### src/rtl/a_diag_read_arbiter.sv
// Round-robin read arbiter for the A-diagonal element memory: grants one engine per cycle,
// drives the memory read port and steers returning elements back through a tag pipeline.
module a_diag_read_arbiter #(
   parameter int NUM_REQ       = 4,
   parameter int ROW_WIDTH     = 6,
   parameter int NUM_ROWS      = 64,
   parameter int ELEMENT_WIDTH = 32,
   parameter int MEM_LATENCY   = 1
) (
   input  logic                           clk,
   input  logic                           rst,
   input  logic                           enable,
   input  logic [NUM_REQ-1:0]             req,
   input  logic [NUM_REQ*ROW_WIDTH-1:0]   req_row,
   output logic [NUM_REQ-1:0]             gnt,
   output logic [NUM_REQ-1:0]             rsp_valid,
   output logic [ELEMENT_WIDTH-1:0]       rsp_data,
   output logic                           rsp_err,
   output logic                           mem_rd_en,
   output logic [ROW_WIDTH-1:0]           mem_addr,
   input  logic [ELEMENT_WIDTH-1:0]       mem_rd_data,
   output logic                           idle
);

   localparam int ID_W = $clog2(NUM_REQ);
   localparam int LAST = MEM_LATENCY - 1;

   logic [ID_W-1:0]      ptr;
   logic [NUM_REQ-1:0]   elig;
   logic                 found;
   logic [ID_W-1:0]      sel;
   logic [ROW_WIDTH-1:0] sel_row;
   logic                 row_ok;

   logic [ID_W-1:0]      gnt_id_p0;
   logic                 gnt_err_p0;

   logic [MEM_LATENCY-1:0]           tag_vld_p1;
   logic [MEM_LATENCY-1:0][ID_W-1:0] tag_id_p1;
   logic [MEM_LATENCY-1:0]           tag_err_p1;

   function automatic logic [NUM_REQ-1:0] onehot(input logic [ID_W-1:0] id);
      logic [NUM_REQ-1:0] oh;
      oh = '0;
      for (int i = 0; i < NUM_REQ; i++) oh[i] = (id == ID_W'(i));
      return oh;
   endfunction

   // The requester just granted is masked so nobody wins two cycles in a row.
   assign elig = req & ~gnt;

   always_comb begin
      int j;
      j       = 0;
      found   = 1'b0;
      sel     = '0;
      for (int i = 0; i < NUM_REQ; i++) begin
         j = int'(ptr) + i;
         if (j >= NUM_REQ) j = j - NUM_REQ;
         if (!found && elig[ID_W'(j)]) begin
            found = 1'b1;
            sel   = ID_W'(j);
         end
      end
      sel_row = req_row[int'(sel)*ROW_WIDTH +: ROW_WIDTH];
      row_ok  = int'(sel_row) < NUM_ROWS;
   end

   // Stage p0: grant and memory request
   always_ff @(posedge clk or posedge rst) begin
      if (rst) begin
         ptr        <= '0;
         gnt        <= '0;
         gnt_id_p0  <= '0;
         gnt_err_p0 <= 1'b0;
         mem_rd_en  <= 1'b0;
         mem_addr   <= '0;
      end else if (enable && found) begin
         gnt        <= onehot(sel);
         ptr        <= (sel == ID_W'(NUM_REQ-1)) ? '0 : sel + 1'b1;
         gnt_id_p0  <= sel;
         gnt_err_p0 <= ~row_ok;
         mem_rd_en  <= row_ok;
         if (row_ok) mem_addr <= sel_row;
      end else begin
         gnt        <= '0;
         gnt_err_p0 <= 1'b0;
         mem_rd_en  <= 1'b0;
      end
   end

   // Stage p1: tag pipeline tracking reads in flight
   always_ff @(posedge clk or posedge rst) begin
      if (rst) begin
         tag_vld_p1 <= '0;
         tag_id_p1  <= '0;
         tag_err_p1 <= '0;
      end else begin
         tag_vld_p1[0] <= |gnt;
         tag_id_p1[0]  <= gnt_id_p0;
         tag_err_p1[0] <= gnt_err_p0;
         for (int s = 1; s < MEM_LATENCY; s++) begin
            tag_vld_p1[s] <= tag_vld_p1[s-1];
            tag_id_p1[s]  <= tag_id_p1[s-1];
            tag_err_p1[s] <= tag_err_p1[s-1];
         end
      end
   end

   // Stage p2: response register, aligned with memory data
   always_ff @(posedge clk or posedge rst) begin
      if (rst) begin
         rsp_valid <= '0;
         rsp_data  <= '0;
         rsp_err   <= 1'b0;
      end else if (tag_vld_p1[LAST]) begin
         rsp_valid <= onehot(tag_id_p1[LAST]);
         rsp_data  <= tag_err_p1[LAST] ? '0 : mem_rd_data;
         rsp_err   <= tag_err_p1[LAST];
      end else begin
         rsp_valid <= '0;
         rsp_err   <= 1'b0;
      end
   end

   assign idle = ~|gnt & ~|tag_vld_p1 & ~|rsp_valid;

endmodule

### config.mk
export PLATFORM = ihp-sg13g2
export DESIGN_NAME = a_diag_read_arbiter
export DESIGN_NICKNAME = d
export VERILOG_FILES = /design/src/rtl/a_diag_read_arbiter.sv
export SDC_FILE = /design/constraint.sdc
export NUM_CORES = 1
export LEC_CHECK = 0
export ABC_CLOCK_PERIOD_IN_PS = 3000
export BUFFER_PORTS_ARGS = -buffer_cell sg13g2_buf_2
export CORE_MARGIN = 25
export CORE_UTILIZATION = 45
export CTS_BUF_LIST = sg13g2_buf_8
export CTS_CLUSTER_SIZE = 4
export DETAILED_ROUTE_END_ITERATION = 7
export PLACE_DENSITY = 0.79
export SLEW_MARGIN = 20
export SYNTH_ARGS = -nofsm -noshare
export SYNTH_HDL_FRONTEND = slang
export SYNTH_SLANG_ARGS = --single-unit
### constraint.sdc
create_clock -name clk -period 3 [get_ports clk]
set_input_delay 0.15 -clock clk [delete_from_list [all_inputs] [get_ports clk]]
set_output_delay 0.15 -clock clk [all_outputs]
set_load 0.005 [all_outputs]
* Word-level counts from Yosys, hierarchy flattened
Index checks and enable logic that the tools add are counted.
Operators by class: $lt $le $gt $ge 8, multiplexer cells 28, reductions and logical operators 14, divide/modulo/power cells 0, $add $sub $neg 8, bitwise logic cells 4, multiply operators 1, equal/unequal tests 6, shifts and indexed selects 1
Operators with widths (count):
- 24-bit by 6-bit variable part select with 6-bit output | 1
- 2-bit two-way mux | 9
- 2-bit by 4-bit < comparator with 1-bit output (second input constant) | 4
- 1-bit two-way mux | 13
- 3-bit >= comparator (second input constant) | 3
- 1-bit binary-select mux with 2-bit select | 4
- 2-bit == test (second input constant) | 4
- 4-bit two-way mux | 2
- 4-bit OR reduction | 2
- 2-bit by 1-bit subtractor with 2-bit output (second input constant) | 4
- 2-bit by 2-bit adder with 3-bit output (second input constant) | 2
- 1-bit logical NOT | 6
- 4-bit AND | 1
- 2-bit by 1-bit == test with 1-bit output (second input constant) | 2
- 1-bit logical AND | 4
- 2-bit logical NOT | 2
- 2-bit by 2-bit multiplier with 4-bit output (second input constant) | 1
- 4-bit inverter | 1
- 2-bit by 1-bit adder with 3-bit output (second input constant) | 1
- 2-bit by 3-bit >= comparator with 1-bit output (second input constant) | 1
- 2-bit by 1-bit adder with 2-bit output (second input constant) | 1
- 1-bit AND | 2
Word-level totals: RAM bits 0, logic and storage cells 79, bits of input ports 63, register bits 54, bits in latches 0, ROM bits 0, memories 0

* Depth between registers and ports, before layout
Gate-level depths: netlist of the first run.
word-level depth 17, gate-level depth with buffers 7, mapped depth without buffers 5

* Worst setup path after synthesis of the first run
No wires, ideal clock.
path kind register -> register, start register ptr[1], end register mem_addr[0], arrival 0.967 ns, cell stages (with the launch flop) 8, path buffers 2, period minus slack after synthesis 1.089 ns, slack 1.911 ns, required time 2.878 ns, cells stage by stage dfrbpq_1 nand3b_1 a21o_1 nand3_1 buf_4 buf_16 mux4_1 mux2_1
On the way: word-level cells in the longest chain between the ends 17, elaborated cells on any way between the ends 44, those cells by class add/sub: 7; mul: 1; order compare: 4; shift: 1; mux: 24; reduce/logical: 7
RTL lines:
- start: declaration | RTL line 28 | logic [ID_W-1:0] ptr;
- start signal: assignment | RTL line 80 | ptr <= (sel == ID_W'(NUM_REQ-1)) ? '0 : sel + 1'b1;
- branches (longest 17 deep; another with 2-bit by 1-bit adder with 3-bit output)
- end signal: assignment | RTL line 84 | if (row_ok) mem_addr <= sel_row;
- end: declaration | RTL line 20 | output logic [ROW_WIDTH-1:0] mem_addr,
Several ways; the timed one is not identified. The select of a mux whose other input is x is not followed. A chain may end at the register's enable or synchronous reset.

* Worst setup path in the final report of the first run
Ends and elaborated chain as after synthesis.

==> flow_summary.ini, run 1 <==
[detailed_routing]
dr.pass1.iters = 4
vias = 1587
drc = 0
ant_nets = 0
drt_iter0_markers = 52
routed_wl_microns = 9080
wl_per_cell_microns = 32.3
via_per_inst = 5.65

[power]
swShare = 0.212
clkPwrFrac = 0.140
ir_drop_v = 0.00254
power_frac_seq = 0.565
p_leak_nw = 246
cellPowerDensity_nw_per_um2 = 506
p_int_w = 0.00213
pwr-share-comb = 0.295
switchingPower_w = 0.000573

[timing]
rsz0062_at_grt = no
hold_viol = 0
finalSetupTns_ns = 0
setup_viol = 0
worst_slew_pin_slew_ns = 0.297
period_needed_ns = 1.39
relSlewSlack = 0.881
final-max-slew-violation-count = 0
fmax_ghz = 0.719
drv_fanout = 0
fin_crit_sh = 0.463
clock_skew_ns = 0.00226

[global_routing]
grt_max_degree = 9
track_usage = 0.0591
grt_pass1_vias = 1784
globalRoute.totalOverflow = 0
grt_pass1_wl_microns = 13400
antenna_found_initial = 0

[synthesis]
yosysWarningCount = 1
synthCells = 152
syn_nets = 215
syn_area_per_cell_sq_um = 27.1
yosysSeqAreaShare = 0.641
yosysUniqueCellTypes = 27
syn_area_sq_um = 4120
ys_ff_latch = 54

[setup_path]
crit_path_max_incr_delay_ns = 0.30
r2r-end = mem_addr[0]
cp_max_fo = 8
arrival_ns = 1.45
end_kind = flop
r2r_start = ptr[1]
crit_slowest_cell = mux4_1
path_delay_family = multiplexers
worstSetupPathType = reg2reg
reg2reg_depth = 6
setup.worst_path.start_class = flop
worstPathRequired_ns = 3.06
crit_buf_inv = 1
path_cells = nand3b_1 > a21o_1 > nand3_1 > buf_1 > mux4_1 > mux2_1
reg2reg_setup_slack_ns = 1.61

[finish]
fin_cells = 281
antenna_cells = 0
fillCellCount = 413
area_growth_pct = 29.7
final_layout_size_suffix_gt1_frac = 0.441
multi_input_area_sq_um = 1320
nNetsFinal = 344
regArea_sq_um = 2650

[clock_tree]
clk_latency_ns = 0.17
clock_sinks = 54
cts_max_level = 3
cts_tree = done
clock-root-buffer = buf_8
postCtsSetupRepairBufs = 0
cts_buffer_depth = 2
path_clk_slew_ns = 0.03
cts-resized-gates = 0
cts-hold-fix-buffers = 0
cts_made_buffers = 9

[placed_design]
routabilityCongestion = 0.600
portBuffers = 110
hpwl_microns = 7740
placed_cells = 270

[job]
cap_viol_max_count = 0

[worst_hold_path]
hold_end = rsp_data[29]
min_path_cells = 2
min-delay-start = mem_rd_data[29]
hold_class = in2reg

[floorplanning]
fp.dieH_microns = 146
initial_core_util = 0.478
num_rows = 24
tap_cells = 0
fp.coreArea_sq_um = 8620
die_x_microns = 146
ios = 112
dieArea_sq_um = 21200

[run_status]
status = finished, final reports clean
## metrics by stage
stage	setup WS [ns]	instance area, sq um	hold WS (ns)	total power, W	util
after global routing	1.51	5350	0.156	0.00285	0.621
after detailed placement	1.62	5130	0.204	0.00235	0.595
after floorplan	1.70	4120	0.193	0.00201	-
after global placement	1.66	5130	0.198	0.00232	0.595
final	1.61	5350	0.167	0.00271	0.621
after CTS	1.62	5350	0.158	0.00274	0.621
## power by group through the flow
| stage | Clock, W | Sequential (W) | Combinational, W |
|---|---|---|---|
| 2_1_floorplan | 0 | 0.00153 | 0.000485 |
| 3_3_place_gp | 0 | 0.00153 | 0.000793 |
| 3_5_place_dp | 0 | 0.00154 | 0.000806 |
| 4_1_cts | 0.000392 | 0.00153 | 0.000812 |
| 5_1_grt | 0.000420 | 0.00156 | 0.000870 |
| 6_report | 0.000380 | 0.00153 | 0.000798 |
## logic make-up after synthesis
group | after synthesis | share of synthesized area
other | 1 | 0.00176
and+or+nand+nor | 29 | 0.0713
muxes | 44 | 0.223
xor gates and xnor gates | 1 | 0.00352
DFF | 54 | 0.641
AOI/OAI and AO/OA | 9 | 0.0233
buffers and inverters | 14 | 0.0361
## cell type report
class / count / area share
Clock inverter: 2 / 0.00203
Timing Repair Buffer: 127 / 0.210
Inverter: 5 / 0.00543
Tie cell: 1 / 0.00136
Multi-Input combinational cell: 83 / 0.247
Sequential cell: 54 / 0.494
Clock buffer: 9 / 0.0397
## layer usage
layer / up-vias / routed length, microns / global-route usage / share of wire
Metal5: - / 0 / 0 / 0
Metal4: 0 / 89 / 0.000427 / 0.0098
Metal3: 15 / 4540 / 0.102 / 0.50
Metal2: 726 / 4450 / 0.138 / 0.49
Metal1: 846 / - / - / -
## cell usage after synthesis, drive strengths merged
cell type,instances,area [sq um]
and3,4,50.8
buf,9,120
a21o,3,38.1
xnor2,1,14.5
mux2,38,689
nand2b,2,18.1
nand2,3,21.8
nor2b,7,74.4
nor2,3,21.8
nor3,3,27.2
o21ai,3,27.2
mux4,6,229
a22oi,2,21.7
dfrbpq,54,2650
tielo,1,7.26
nand3,2,18.1
or4,2,29.0
nand3b,1,12.7
inv,5,29.0
and2,1,9.07
nor4,1,10.9
a21oi,1,9.07
## sequential cells by signal (all words and copies together), names as in the netlist
| name | cells |
|---|---|
| rsp_data | 32 |
| mem_addr | 6 |
| gnt | 4 |
| rsp_valid | 4 |
| gnt_id_p0 | 2 |
| ptr | 2 |
| tag_id_p1 | 2 |
| mem_rd_en | 1 |
| tag_vld_p1 | 1 |
## placed cells by master, fill, tap and decap left out, drive strengths merged
master / n
a21o: 3
a21oi: 1
a22oi: 2
and2: 1
and3: 4
buf: 136
dfrbpq: 54
inv: 7
mux2: 38
mux4: 6
nand2: 3
nand2b: 2
nand3: 2
nand3b: 1
nor2: 3
nor2b: 7
nor3: 3
nor4: 1
o21ai: 3
or4: 2
tielo: 1
xnor2: 1
## worst max path at each step
stage | slack [ns] | cells after the start | start | endpoint
after floorplan | 1.70 | 1 | rst | gnt[0]
after global placement | 1.66 | 7 | req[2] | mem_addr[1]
after detailed placement | 1.62 | 6 | ptr[1] | mem_addr[5]
after CTS | 1.62 | 6 | ptr[1] | mem_addr[0]
after global routing | 1.51 | 6 | ptr[1] | mem_addr[0]
final | 1.61 | 6 | ptr[1] | mem_addr[0]
(Power assumes the default switching activity.)
==> inputs of run 2 (changes only) <==
--- a/config.mk
+++ b/config.mk
@@ -5,14 +5,14 @@
 export SDC_FILE = /design/constraint.sdc
 export NUM_CORES = 1
 export LEC_CHECK = 0
-export ABC_CLOCK_PERIOD_IN_PS = 3000
+export ABC_CLOCK_PERIOD_IN_PS = 1200
 export BUFFER_PORTS_ARGS = -buffer_cell sg13g2_buf_2
 export CORE_MARGIN = 25
-export CORE_UTILIZATION = 45
+export CORE_UTILIZATION = 44
 export CTS_BUF_LIST = sg13g2_buf_8
 export CTS_CLUSTER_SIZE = 4
 export DETAILED_ROUTE_END_ITERATION = 7
-export PLACE_DENSITY = 0.79
+export PLACE_DENSITY = 0.81
 export SLEW_MARGIN = 20
 export SYNTH_ARGS = -nofsm -noshare
 export SYNTH_HDL_FRONTEND = slang
==> constraint.sdc (replaced) <==
create_clock -name clk -period 1.2 [get_ports clk]
set_input_delay 0.06 -clock clk [delete_from_list [all_inputs] [get_ports clk]]
set_output_delay 0.06 -clock clk [all_outputs]
set_load 0.005 [all_outputs]
==> flow_summary.ini, run 2 (synthesis results as in run 1) <==
[detailed_routing]
dr.pass1.iters = 4
vias = 1588
highest_layer = Metal4
via_per_inst = 5.57
drt_iter0_markers = 74
drc = 0
wl_per_cell_microns = 32.1
routed_wl_microns = 9160
ant_nets = 0
dr_wl_metal3_microns = 4790
wl_metal4_microns = 36
wl_metal2_microns = 4330

[global_routing]
antenna_found_initial = 0
grt_max_degree = 9
globalRoute.totalOverflow = 0
grt_pass1_vias = 1812
track_usage = 0.0569
grt_pass1_wl_microns = 13200

[clock_tree]
cts_made_buffers = 9
cts_tree = done
cts-hold-fix-buffers = 0
clk_latency_ns = 0.17
clock-root-buffer = buf_8
path_clk_slew_ns = 0.03
cts_max_level = 3
clock_sinks = 54
cts_buffer_depth = 2

[power]
clkPwrFrac = 0.139
p_int_w = 0.00546
power_frac_seq = 0.555
swShare = 0.212
finalPower_w = 0.00693
pwr-share-comb = 0.307
cellPowerDensity_nw_per_um2 = 1270
switchingPower_w = 0.00147
p_leak_nw = 267
ir_drop_v = 0.0108

[setup_path]
path_common_cell = buf_8
end_kind = flop
r2r_start = gnt[0]
setup.worst_path.start_class = flop
cp_num_cells = 7
worstPathRequired_ns = 1.26
worstSetupPathType = reg2reg
crit_start = gnt[0]
reg2reg_setup_slack_ns = 0.06
reg2reg_depth = 7
crit_buf_inv = 2
crit_path_max_incr_delay_ns = 0.20
arrival_ns = 1.20
path_cells = nand3b_1 > and3_1 > o21ai_1 > buf_8 > buf_8 > mux4_1 > mux2_1
path_delay_family = simple AND/OR/NAND/NOR gates
cp_max_fo = 8
setup.worst_path.end = mem_addr[0]
r2r-end = mem_addr[0]
crit_slowest_cell = dfrbpq_1

[floorplanning]
tap_cells = 0
fp.dieH_microns = 147
fp.coreArea_sq_um = 9070
dieArea_sq_um = 21600
initial_core_util = 0.455
ios = 112
num_rows = 25
die_x_microns = 147

[timing]
setup_viol = 0
worst_slew_pin_slew_ns = 0.226
final-max-slew-violation-count = 0
fmax_ghz = 0.876
fin_crit_sh = 0.951
relSlewSlack = 0.910
clock_skew_ns = 0.00135
drv_fanout = 0
finalSetupTns_ns = 0
period_needed_ns = 1.14
hold_viol = 0
rsz0062_at_grt = no

[finish]
final_common_cell = buf_2
antenna_cells = 0
final_layout_size_suffix_gt1_frac = 0.467
fin_cells = 285
fillCellCount = 451
nNetsFinal = 348
largestRegisters = rsp_data x32, mem_addr x6
design_area_sq_um = 5460
area_growth_pct = 32.3
largest_reg_flops = 32
final_cell_mix = buf_2 (113), dfrbpq_1 (53), mux2_1 (38)
regMostFlops = rsp_data

[job]
cap_viol_max_count = 0

[placed_design]
placed_cells = 273
routabilityCongestion = 0.610
hpwl_microns = 7760
post_dp_cell_area_sq_um = 5220
portBuffers = 110

[worst_hold_path]
hold_class = in2reg

[run_status]
status = finished, final reports clean
run 2: worst min-delay path by stage:
stage                          from           end  depth (start not counted)
floorplan           mem_rd_data[16]  rsp_data[16]                          1
global placement       gnt_id_p0[1]  tag_id_p1[1]                          0
detailed placement     gnt_id_p0[0]  tag_id_p1[0]                          0
CTS                 mem_rd_data[28]  rsp_data[28]                          2
global route        mem_rd_data[28]  rsp_data[28]                          2
finish              mem_rd_data[26]  rsp_data[26]                          2
run 2: per-stage QoR:
stage | setup slack (ns) | hold WS, ns | utilization
2_1_floorplan | 0.111 | 0.189 | -
3_3_place_gp | 0.0878 | 0.198 | 0.575
3_5_place_dp | 0.0313 | 0.209 | 0.575
4_1_cts | 0.0203 | 0.0698 | 0.600
5_1_grt | 0.00300 | 0.0657 | 0.602
6_report | 0.0582 | 0.0768 | 0.602
run 2: metal layers:
metal	global-route usage	up-vias
Metal1	-	854
Metal2	0.125	724
Metal3	0.104	10
Metal4	0	0
Metal5	0	-
run 2: what timing repair did:
item | 4_1_cts | 5_1_grt
endpoints found under the setup margin | 0 | 8
setup buffers | 0 | 1
gates resized for setup | 0 | 3
run 2: area by class of cell:
class	count	area, sq um	area share
tie cells	1	7.26	0.00133
clock inverters	2	10.9	0.00199
clock buffers	9	212	0.0389
inverters	5	30.8	0.00565
flip-flops and latches	54	2650	0.485
repair buffers	131	1220	0.224
multi-input cells	83	1330	0.243
run 2: worst reg2reg max path, stage by stage, from the launching register on:
cell and delay, ns:
dfrbpq_1 0.20, nand3b_1 0.15, and3_1 0.11, o21ai_1 0.13
buf_8 0.12, buf_8 0.08, mux4_1 0.13, mux2_1 0.11
run 2: power by group through the flow:
stage,combinational [W],clock [W],sequential [W]
2_1_floorplan,0.00121,0,0.00381
3_3_place_gp,0.00210,0,0.00384
3_5_place_dp,0.00214,0,0.00386
4_1_cts,0.00215,0.000982,0.00385
5_1_grt,0.00229,0.00105,0.00391
6_report,0.00212,0.000960,0.00384
==> inputs of run 3 (changes only) <==
--- a/config.mk
+++ b/config.mk
@@ -13,6 +13,7 @@
 export CTS_CLUSTER_SIZE = 4
 export DETAILED_ROUTE_END_ITERATION = 7
 export PLACE_DENSITY = 0.81
+export RECOVER_POWER = 100
 export SLEW_MARGIN = 20
 export SYNTH_ARGS = -nofsm -noshare
 export SYNTH_HDL_FRONTEND = slang
==> flow_summary.ini, run 3 (synthesis results as in run 1) <==
[setup_path]
path_common_cell = buf_8
worstSetupPathType = reg2reg
worstPathRequired_ns = 1.26
end_kind = flop
cp_max_fo = 8
crit_slowest_cell = dfrbpq_1
setup.worst_path.start_class = flop
path_delay_family = simple AND/OR/NAND/NOR gates
crit_path_max_incr_delay_ns = 0.19
arrival_ns = 1.19
crit_buf_inv = 2
path_cells = nand3b_1 > and3_1 > o21ai_1 > buf_8 > buf_8 > mux4_1 > mux2_1

[placed_design]
routabilityCongestion = 0.610
post_dp_cell_area_sq_um = 5220
portBuffers = 110
hpwl_microns = 7760

[power]
power_frac_seq = 0.568
p_leak_nw = 269
swShare = 0.215
pwr-share-comb = 0.289
cellPowerDensity_nw_per_um2 = 1260
finalPower_w = 0.00673
ir_drop_v = 0.0108
p_int_w = 0.00529
clkPwrFrac = 0.142
switchingPower_w = 0.00145

[timing]
whs_ns = 0.0775
final-max-slew-violation-count = 0
drv_fanout = 0
relSlewSlack = 0.909
period_needed_ns = 1.13
fmax_ghz = 0.882
clock_skew_ns = 0.00138
fin_crit_sh = 0.945
hold_viol = 0
rsz0062_at_grt = no
finalSetupTns_ns = 0
worst_slew_pin_slew_ns = 0.228
setup_viol = 0

[clock_tree]
cts-hold-fix-buffers = 0
cts_tree = done
clk_latency_ns = 0.17
cts_buffer_depth = 2
cts_max_level = 3
clock_sinks = 54
cts_made_buffers = 9
path_clk_slew_ns = 0.03
clock-root-buffer = buf_8

[global_routing]
antenna_found_initial = 0
track_usage = 0.0569
grt_pass1_vias = 1812
grt_pass1_wl_microns = 13200
grt_max_degree = 9
globalRoute.totalOverflow = 0

[floorplanning]
num_rows = 25
tap_cells = 0
dieArea_sq_um = 21600
initial_core_util = 0.455
ios = 112
die_x_microns = 147
fp.coreArea_sq_um = 9070
fp.dieH_microns = 147

[finish]
design_area_sq_um = 5350
regMostFlops = rsp_data
final_layout_size_suffix_gt1_frac = 0.281
largestRegisters = rsp_data x32, mem_addr x6
final_cell_mix = buf_1 (65), buf_2 (63), dfrbpq_1 (53)
utilization = 0.589
area_growth_pct = 29.7
nNetsFinal = 348
largest_reg_flops = 32
final_common_cell = buf_1
antenna_cells = 0

[detailed_routing]
vias = 1592
routed_wl_microns = 9100
drt_iter0_markers = 70
ant_nets = 0
drc = 0
wl_per_cell_microns = 31.9
via_per_inst = 5.59
dr.pass1.iters = 4

[run_status]
status = finished, final reports clean

[job]
cap_viol_max_count = 0

[worst_hold_path]
hold_class = in2reg
-- run 3: cell types whose count changed in the layout (fill, tap and decap cells not counted) --
cell   delta
inv_1     +2
inv_2     -2
buf_1    +51
buf_2    -50
buf_8     -1
-- run 3: per-stage QoR --
step	cells	setup slack (ns)
after floorplan	152	0.111
after global placement	273	0.0878
after detailed placement	273	0.0313
after CTS	284	0.0203
after global routing	285	0.00789
final	285	0.0656
-- run 3: worst paths after layout --
kind | endpoint | start | slack, ns | depth (start not counted)
min reg2reg | tag_id_p1[0] | gnt_id_p0[0] | 0.21 | 0
max reg2reg | mem_addr[0] | gnt[0] | 0.07 | 7
min | rsp_data[26] | mem_rd_data[26] | 0.08 | 2
max in group asynchronous | rsp_data[13] | rst | 0.56 | 4
max | mem_addr[0] | gnt[0] | 0.07 | 7
min in group asynchronous | rsp_valid[0] | rst | 0.17 | 2
-- run 3: layout make-up --
class / instances / area (sq um)
clock buffer: 9 / 212
clock inverter: 2 / 10.9
fill: 471 / 3720
inverter: 5 / 27.2
multi-input combinational: 83 / 1330
sequential: 54 / 2650
tie: 1 / 7.26
timing repair buffer: 131 / 1110
-- run 3: layer usage --
metal / up-vias / track usage / wire length (microns)
Metal1: 853 / - / -
Metal2: 723 / 0.125 / 4290
Metal3: 16 / 0.104 / 4750
Metal4: 0 / 0 / 63
Metal5: - / 0 / 0
-- run 3: worst reg2reg max path, stage delays in order, from the launching register on --
cell      delay (ns)
dfrbpq_1        0.19
nand3b_1        0.14
and3_1          0.11
o21ai_1         0.13
buf_8           0.12
buf_8           0.08
mux4_1          0.13
mux2_1          0.11
-- run 3: what timing repair did --
action,CTS,global route
endpoints found under the hold margin,0,0
resized for setup,0,3
setup buffers,0,1
endpoints found under the setup margin,0,8
-- run 3: power by group through the flow --
stage	combinational (W)	clock [W]	sequential [W]
3_3_place_gp	0.00210	0	0.00384
3_5_place_dp	0.00214	0	0.00386
5_1_grt	0.00212	0.00105	0.00389
4_1_cts	0.00215	0.000982	0.00385
2_1_floorplan	0.00121	0	0.00381
6_report	0.00195	0.000958	0.00383
